===== config.mk =====
export PLATFORM = asap7
export DESIGN_NAME = mdr_reg
export DESIGN_NICKNAME = d
export VERILOG_FILES = /design/src/rtl/mdr_reg.sv
export SDC_FILE = /design/constraint.sdc
export NUM_CORES = 1
export LEC_CHECK = 0
export BUFFER_PORTS_ARGS = -buffer_cell BUFx4_ASAP7_75t_R
export CAP_MARGIN = 10
export CORE_MARGIN = 0.75
export CORE_UTILIZATION = 40
export CORNER = WC
export DETAILED_ROUTE_END_ITERATION = 8
export PLACE_DENSITY = 0.76
export SETUP_SLACK_MARGIN = 10.0
export SLEW_MARGIN = 20
export SYNTH_ARGS = -nofsm -noshare
export SYNTH_HDL_FRONTEND = slang
export SYNTH_SLANG_ARGS = --single-unit

===== constraint.sdc =====
# times in ps, capacitances in fF
create_clock -name clk -period 490 [get_ports clk]
set_input_delay 73.5 -clock clk [delete_from_list [all_inputs] [get_ports clk]]
set_output_delay 73.5 -clock clk [all_outputs]
set_load 2 [all_outputs]

===== src/rtl/mdr_reg.sv =====
// Memory data register: one WIDTH-bit register fed from the C-bus or from DRAM, with a registered DRAM write port.
// Optional macro MDR_WRITE_FWD_EN: a same-edge write+load forwards C_bus to data_out_DRAM.
module mdr_reg #(
  parameter int WIDTH = 8
) (
  input  logic             clk,
  input  logic             reset,
  input  logic             load,
  input  logic             read,
  input  logic             write,
  input  logic [WIDTH-1:0] C_bus,
  input  logic [WIDTH-1:0] data_in_DRAM,
  output logic [WIDTH-1:0] data_out_Bbus,
  output logic [WIDTH-1:0] data_out_DRAM
);

  logic [WIDTH-1:0] r_mdr;
  logic [WIDTH-1:0] r_dram;
  logic [WIDTH-1:0] w_mdr_next;
  logic [WIDTH-1:0] w_dram_next;

  // Next value of mdr: load has priority over read.
  always_comb begin
    w_mdr_next = r_mdr;
    case ({load, read})
      2'b10, 2'b11: w_mdr_next = C_bus;
      2'b01:        w_mdr_next = data_in_DRAM;
      default:      w_mdr_next = r_mdr;
    endcase
  end

  // Next value of the DRAM port: old mdr on write, unless forwarding a same-edge load.
  always_comb begin
    w_dram_next = r_dram;
    if (write) begin
`ifdef MDR_WRITE_FWD_EN
      if (load) begin
        w_dram_next = C_bus;
      end else begin
        w_dram_next = r_mdr;
      end
`else
      w_dram_next = r_mdr;
`endif
    end else begin
      w_dram_next = r_dram;
    end
  end

  // State update; reset overrides any same-edge capture or write.
  always_ff @(posedge clk) begin
    if (reset) begin
      r_mdr  <= {WIDTH{1'b0}};
      r_dram <= {WIDTH{1'b0}};
    end else begin
      r_mdr  <= w_mdr_next;
      r_dram <= w_dram_next;
    end
  end

  assign data_out_Bbus = r_mdr;
  assign data_out_DRAM = r_dram;

endmodule


==> reports/metrics.yaml, run 1 <==
placement:
  io_buffers: 36
  dp_hpwl_um: 151.4
  placement.cell_area_um2: 15.02
  place_ws_ps: 209.7
  place.gp.congestion: 0.4584
global_routing:
  overflow: 0
  grt_first_pass_wirelength_um: 319
  grt_max_degree: 17
  grt_pass1_vias: 820
  grt_use_total: 0.04978
logic_synthesis:
  ys_seq_area_frac: 0.3865
  synth_area_um2: 12.07
  yosys.area_share.simple: 0.2367
  synth_compound_area_frac: 0.1546
  synth_cell_types: 12
  synthXorXnorAreaFrac: 0
  yosysWarnings: 1
  synthAdderAreaFrac: 0
  synth_comb_area_leader: "simple AND/OR/NAND/NOR gates"
  synth.avg_cell_area_um2: 0.1172
  synth_fp_nets: 124
  synthCells: 103
  synth_seq_cells: 16
setup_path:
  crit_path_end_kind: "output port"
  crit_path_max_fanout: 3
  setup.worst_path.class: "reg -> out"
  cp.required_ps: 417
  cp_data_arrival_time_ps: 228
  startpoint_type: "register"
cts:
  cts_root_buf: "BUFx2"
  postCtsResizedCells: 0
  ctsHoldBuffers: 0
  htreeDepth: 1
  cts_tree: "built"
  path_clk_slew_ps: 40
  clk_path_buf_depth: 2
  clock_sinks: 16
  cts_setup_buffers: 0
  clk_latency_ps: 62
  cts-buffers-inserted: 3
routing:
  drc: 0
  wl_m4_um: 12
  drt-total-wl_um: 188
  postRouteAntennaNets: 0
  drt_pre_antenna_iters: 2
  wl_m3_um: 86
  routed_via_density: 5.130
  vias: 826
  wl_m2_um: 77
  dr.max_layer_used: "M5"
  drt-initial-drc-count: 16
  wl_per_cell_um: 1.168
layout:
  area_growth_pct: 26.21
  final_common_cell: "BUFx4"
  drive_gt1_frac: 0.5207
  multiInputGateArea_um2: 4.724
  final_cell_mix: "36 x BUFx4, 18 x INVx1, 16 x OA211x2, 16 x DFFHQNx1"
  seq_area_um2: 4.666
  finish.instance_area_um2: 15.24
  nets: 144
  diodes: 0
  fillers: 172
power:
  swShare: 0.2527
  power.switching_uw: 16.25
  p_comb_frac: 0.260
  peakVddDrop_mv: 2.021
  pwr_density_cell_nw_per_um2: 4220
  p_leak_nw: 190.6
  p_int_uw: 47.86
  total_power_uw: 64.30
  seq_power_share: 0.530
  pwr-share-clk: 0.210
timing:
  finalHoldViolations: 0
  slew_headroom: 0.5910
  setup_violations: 0
  worst_pin_slew_ps: 130.9
  min_period_over_period: 0.6144
  max_freq_mhz: 3322
  hold_ws_ps: 67.07
  finClkSkew_ps: 0.1983
  slew_violations: 0
  period_minus_slack_ps: 301.1
  layout_setup_ws_ps: 188.9
  grt_setup_unrepaired: "no"
  fin_tns_setup_ps: 0
floorplanning:
  ioPinCount: 37
  dieHeight_um: 6.993
  start_util: 0.4099
  rows: 20
  dieArea_um2: 48.90
  die_w_um: 6.993
  coreArea_um2: 29.45
hold_path:
  hp-class: "in -> reg"
job:
  cap_violations: 0
outcome:
  status: "finished, final reports clean"
==> routing by layer <==
layer | up-vias | global-route usage
M5 | 0 | 0.03512
M3 | 57 | 0.09121
M6 | 0 | 0
M4 | 18 | 0.01103
M2 | 405 | 0.1083
M1 | 346 | -
M7 | - | 0
==> synthesized netlist by cell type, drive strengths merged <==
cell type,instances,area [um^2]
BUF,21,1.895
INV,18,0.7873
DFFHQN,16,4.666
OA211,16,1.866
AND2,8,0.7582
NAND2,8,0.6998
NOR2,8,0.6998
OR3,8,0.6998
==> worst paths after layout <==
check	from	endpoint	slack [ps]	cells after the start
setup / recovery	data_out_Bbus[4]	data_out_Bbus[4]	189	2
hold / removal	C_bus[6]	data_out_Bbus[6]	67	2
setup reg to reg	data_out_Bbus[4]	data_out_Bbus[4]	262	3
hold reg to reg	data_out_DRAM[5]	data_out_DRAM[5]	113	2
==> power by group through the flow <==
| stage | clock network (mW) | logic, mW | registers [mW] |
|---|---|---|---|
| global placement | 0 | 0.0166 | 0.0352 |
| floorplan | 0 | 0.0125 | 0.0350 |
| global route | 0.0147 | 0.0176 | 0.0342 |
| finish | 0.0135 | 0.0167 | 0.0341 |
| detailed placement | 0 | 0.0168 | 0.0352 |
| CTS | 0.0136 | 0.0169 | 0.0341 |
==> logic make-up after synthesis <==
group                  after synthesis
AOI/OAI and AO/OA                   16
buffers and inverters               39
DFF                                 16
and+or+nand+nor                     32
==> registers in the layout (all words and copies together) (netlist names) <==
name / count
data_out_Bbus: 8
data_out_DRAM: 8
==> cell type report <==
class                   instances  area share
multi-input cells              48      0.3100
flip-flops and latches         16      0.3062
repair buffers                 36      0.2411
well taps                      40     0.07656
inverters                      18     0.05167
clock buffers                   3     0.01435
==> metrics by stage <==
| step | std cells | util |
|---|---|---|
| 6_report | 161 | 0.5173 |
| 5_1_grt | 161 | 0.5173 |
| 4_1_cts | 161 | 0.5173 |
| 3_5_place_dp | 158 | 0.5099 |
| 3_3_place_gp | 158 | 0.5099 |
| 2_1_floorplan | 103 | - |
==> critical path, stage by stage (launching register included) <==
cell and delay (ps):
DFFHQNx1 102, INVx1 20, BUFx4 43
No activity file was read; power rests on OpenSTA's default activity.
==> run 2, diff against run 1 <==
--- a/config.mk
+++ b/config.mk
@@ -11,7 +11,7 @@
 export CORE_UTILIZATION = 40
 export CORNER = WC
 export DETAILED_ROUTE_END_ITERATION = 8
-export PLACE_DENSITY = 0.76
+export PLACE_DENSITY = 0.78
 export SETUP_SLACK_MARGIN = 10.0
 export SLEW_MARGIN = 20
 export SYNTH_ARGS = -nofsm -noshare
==> constraint.sdc (replaced) <==
# times in ps, capacitances in fF
create_clock -name clk -period 250 [get_ports clk]
set_input_delay 37.5 -clock clk [delete_from_list [all_inputs] [get_ports clk]]
set_output_delay 37.5 -clock clk [all_outputs]
set_load 2 [all_outputs]
==> run 2 against run 1 <==
Largest cell class is now non-clock buffers; register-to-register slack got worse by 250 ps; critical path type unchanged; clock-buffer cell count did not move; core utilization rose by 7.4 points; largest power group unchanged.
==> reports/metrics.yaml, run 2 (same netlist as run 1, synthesis figures left out) <==
cts:
  clk_latency_ps: 62
  cts_tree: "built"
  clock_sinks: 16
  htreeDepth: 1
  ctsHoldBuffers: 0
  cts-buffers-inserted: 3
  clk_path_buf_depth: 2
  path_clk_slew_ps: 40
  cts_root_buf: "BUFx2"
setup_path:
  crit_path_max_fanout: 2
  crit_path_end_kind: "output port"
  path_buf_inv: 2
  setup.worst_path.class: "reg -> out"
  reg2reg_from: "data_out_Bbus[4]"
  reg2reg_slack_ps: 9
  cp.required_ps: 213
  crit_slowest_cell: "DFFHQNx1"
  cp_cell_sequence: "INVx1, BUFx6f"
  startpoint_type: "register"
  cp_data_arrival_time_ps: 205
  rr_worst_depth: 4
  path_depth: 2
  reg2reg_to: "data_out_Bbus[4]"
  max_stage_delay_ps: 89
  cpLargestDelayFamily: "flip-flops"
power:
  peakVddDrop_mv: 3.774
  total_power_uw: 135.3
  p_leak_nw: 239.7
  pwr_density_cell_nw_per_um2: 7774
layout:
  multiInputGateArea_um2: 4.724
  nets: 164
  area_growth_pct: 44.21
  fillers: 159
  diodes: 0
  final_cell_mix: "20 x BUFx4, 16 x INVx1, 16 x OA211x2, 16 x BUFx2, 16 x DFFHQNx1"
  finish.instance_area_um2: 17.41
  seq_area_um2: 4.666
  drive_gt1_frac: 0.6028
  final_common_cell: "BUFx4"
timing:
  fin_tns_setup_ps: 0
  grt_setup_unrepaired: "yes"
  period_minus_slack_ps: 242.6
  worst_pin_slew_ps: 127.9
  slew_violations: 0
  finalHoldViolations: 0
  slew_headroom: 0.6002
  finClkSkew_ps: 0.1329
  min_period_over_period: 0.9702
  max_freq_mhz: 4123
  setup_violations: 0
floorplanning:
  start_util: 0.4099
  die_w_um: 6.993
  dieHeight_um: 6.993
  rows: 20
  coreArea_um2: 29.45
  dieArea_um2: 48.90
  ioPinCount: 37
hold_path:
  holdPathStages: 2
  holdPathEnd: "data_out_Bbus[3]"
  hold_start: "C_bus[3]"
  hp-class: "in -> reg"
routing:
  drc: 0
  postRouteAntennaNets: 0
  drt-initial-drc-count: 8
  routed_via_density: 4.956
  drt-total-wl_um: 209
  drt_pre_antenna_iters: 2
  wl_m3_um: 105
  wl_m4_um: 12
  wl_per_cell_um: 1.155
  wl_m2_um: 82
  vias: 897
placement:
  place.gp.congestion: 0.4599
  io_buffers: 36
  dp_hpwl_um: 155.2
  placement.cell_area_um2: 15.02
global_routing:
  overflow: 0
  grt_max_degree: 17
  grt_use_total: 0.05364
  grt_first_pass_wirelength_um: 348
  grt_pass1_vias: 933
outcome:
  status: "finished, final reports clean"
job:
  cap_violations: 0
==> run 2: through the flow <==
stage          worst slack [ps]    util  hold slack [ps]  std cells
6_report                  7.445  0.5911            31.62        181
4_1_cts                   8.071  0.5574            31.02        174
3_3_place_gp              8.094  0.5099            105.1        158
2_1_floorplan             9.296       -            92.95        103
5_1_grt                  -3.747  0.5911            27.32        181
3_5_place_dp              4.287  0.5099            105.3        158
==> run 2: worst register-to-register path, stage by stage (launching register included) <==
cell and delay (ps):
DFFHQNx1 89, BUFx2 39, NOR2x1 15, OR3x1 44
OA211x2 55
==> run 2: routing by layer <==
metal | share of wire | GRT usage | vias up
M5 | 0.033 | 0.03161 | 0
M3 | 0.50 | 0.1016 | 52
M7 | 0 | 0 | -
M2 | 0.39 | 0.1174 | 444
M1 | - | - | 386
M4 | 0.057 | 0.01272 | 15
M6 | 0 | 0 | 0
==> run 2: worst max-delay path by stage <==
stage	from	endpoint
finish	data_out_Bbus[7]	data_out_Bbus[7]
global route	data_out_Bbus[4]	data_out_Bbus[4]
global placement	read	data_out_Bbus[1]
floorplan	data_out_Bbus[1]	data_out_Bbus[1]
detailed placement	read	data_out_Bbus[3]
CTS	data_out_Bbus[2]	data_out_Bbus[2]
==> run 2: where the power goes <==
group / leakage, nW / total, mW / internal, mW / switching [mW]
clock: 2.83 / 0.0264 / 0.00968 / 0.0168
combinational: 191 / 0.0433 / 0.0272 / 0.0159
sequential: 45.4 / 0.0656 / 0.0637 / 0.00187
==> run 2: cell type report <==
cell class | instances | area share
multi-input combinational | 48 | 0.2714
timing repair buffer | 56 | 0.3342
clock buffer | 3 | 0.01256
tap | 40 | 0.06700
sequential | 16 | 0.2680
inverter | 18 | 0.04690
==> run 2: timing repair <==
| action | CTS | global route |
|---|---|---|
| pin swaps | 0 | 1 |
| gates resized for setup | 15 | 22 |
| setup buffers | 13 | 7 |
| endpoints found under the setup margin | 16 | 24 |
==> run 3, diff against run 2 <==
--- a/config.mk
+++ b/config.mk
@@ -7,11 +7,13 @@
 export LEC_CHECK = 0
 export BUFFER_PORTS_ARGS = -buffer_cell BUFx4_ASAP7_75t_R
 export CAP_MARGIN = 10
+export CELL_PAD_IN_SITES_DETAIL_PLACEMENT = 1
+export CELL_PAD_IN_SITES_GLOBAL_PLACEMENT = 2
 export CORE_MARGIN = 0.75
-export CORE_UTILIZATION = 40
+export CORE_UTILIZATION = 26
 export CORNER = WC
 export DETAILED_ROUTE_END_ITERATION = 8
-export PLACE_DENSITY = 0.78
+export PLACE_DENSITY = 0.84
 export SETUP_SLACK_MARGIN = 10.0
 export SLEW_MARGIN = 20
 export SYNTH_ARGS = -nofsm -noshare
==> run 3 against run 2 <==
The flow now finishes with violations (negative setup slack); sequential share of layout area decreased by 2.0 points; cell count rose by 12%; wire length is 28% higher.
==> reports/metrics.yaml, run 3 (same netlist as run 1, synthesis figures left out) <==
outcome:
  status: "complete, but fails checks"
  violations: "negative setup slack"
routing:
  vias: 986
  wl_m2_um: 101
  routed_via_density: 4.857
  wl_m3_um: 130
  wl_m4_um: 19
  drt-initial-drc-count: 26
  wl_per_cell_um: 1.315
  postRouteAntennaNets: 0
  drt-total-wl_um: 267
  drc: 0
  drt_pre_antenna_iters: 2
placement:
  dp_hpwl_um: 190.4
  place.gp.congestion: 0.4846
  dp.cells: 170
  io_buffers: 36
  place_ws_ps: 4.350
cts:
  clock_sinks: 16
  clk_path_buf_depth: 2
  cts-buffers-inserted: 3
  ctsHoldBuffers: 0
  cts_root_buf: "BUFx2"
  clk_latency_ps: 62
  cts_tree: "built"
  htreeDepth: 1
  path_clk_slew_ps: 46
timing:
  finClkSkew_ps: 2.897
  finalHoldViolations: 0
  slew_headroom: 0.7496
  grt_setup_unrepaired: "yes"
  period_minus_slack_ps: 266.3
  min_period_over_period: 1.065
  worst_pin_slew_ps: 80.13
  hold_ws_ps: 28.11
  max_freq_mhz: 3756
  fin_tns_setup_ps: -16.25
  layout_setup_ws_ps: -16.25
  setup_violations: 1
  slew_violations: 0
global_routing:
  grt_pass1_vias: 993
  grt_max_degree: 17
  overflow: 0
  grt_first_pass_wirelength_um: 418
  grt_use_total: 0.04855
power:
  p_leak_nw: 261.3
  pwr_density_cell_nw_per_um2: 7821
  peakVddDrop_mv: 1.960
  total_power_uw: 146.9
setup_path:
  startpoint_type: "register"
  cp.required_ps: 213
  crit_path_max_fanout: 2
  cp_data_arrival_time_ps: 229
  crit_path_end_kind: "output port"
  setup.worst_path.class: "reg -> out"
layout:
  instances_no_fill: 203
  diodes: 0
  final_cell_mix: "24 x BUFx2, 20 x BUFx4, 16 x OA211x2, 16 x DFFHQNx1"
  final_common_cell: "BUFx2"
  area_growth_pct: 55.56
  nets: 175
  drive_gt1_frac: 0.6471
hold_path:
  hp-class: "in -> reg"
floorplanning:
  die_w_um: 8.314
  coreArea_um2: 45.93
  start_util: 0.2629
  dieHeight_um: 8.314
  rows: 25
  dieArea_um2: 69.12
  ioPinCount: 37
job:
  cap_violations: 0
[run 3: path summary, 6_finish.rpt]
kind                      endpoint             start  slack (ps)  cells after the start
setup / recovery  data_out_Bbus[4]  data_out_Bbus[4]         -16                      3
setup reg to reg  data_out_Bbus[1]  data_out_Bbus[1]          15                      4
hold reg to reg   data_out_DRAM[7]  data_out_DRAM[7]         145                      3
hold / removal    data_out_Bbus[4]          C_bus[4]          28                      2
[run 3: critical path, cell delays in order, from the launching register on]
cell and delay [ps]:
DFFHQNx1 91, BUFx3 38, INVx2 12, BUFx6f 23
[run 3: area by class of cell]
| type | instances | area (um^2) |
|---|---|---|
| multi-input combinational | 48 | 4.724 |
| timing repair buffer | 67 | 6.751 |
| tap | 50 | 1.458 |
| clock buffer | 4 | 0.3353 |
| inverter | 18 | 0.8456 |
| fill | 320 | 27.15 |
| sequential | 16 | 4.666 |
[run 3: where the power goes]
part | leakage [nW] | switching [mW] | internal (mW)
logic | 211 | 0.0170 | 0.0300
clock network | 4.71 | 0.0187 | 0.0153
registers | 45.4 | 0.00193 | 0.0637
[run 3: metal layers]
layer	GRT usage	vias up	share of wire
M7	0	-	0
M5	0.02248	0	0.056
M1	-	409	-
M3	0.09735	48	0.49
M2	0.09748	512	0.38
M4	0.01894	17	0.071
M6	0	0	0
[run 3: repair_timing]
action                     in CTS  in global routing
resized for setup              26                 15
setup endpoints to repair      16                 24
pin swaps                       2                  7
setup buffers                  17                 12
[run 3: through the flow]
stage / utilization / cell area (um^2)
after global placement: 0.3381 / 15.53
after floorplan: - / 12.15
after CTS: 0.3816 / 17.53
final: 0.4089 / 18.78
after global routing: 0.4089 / 18.78
after detailed placement: 0.3381 / 15.53
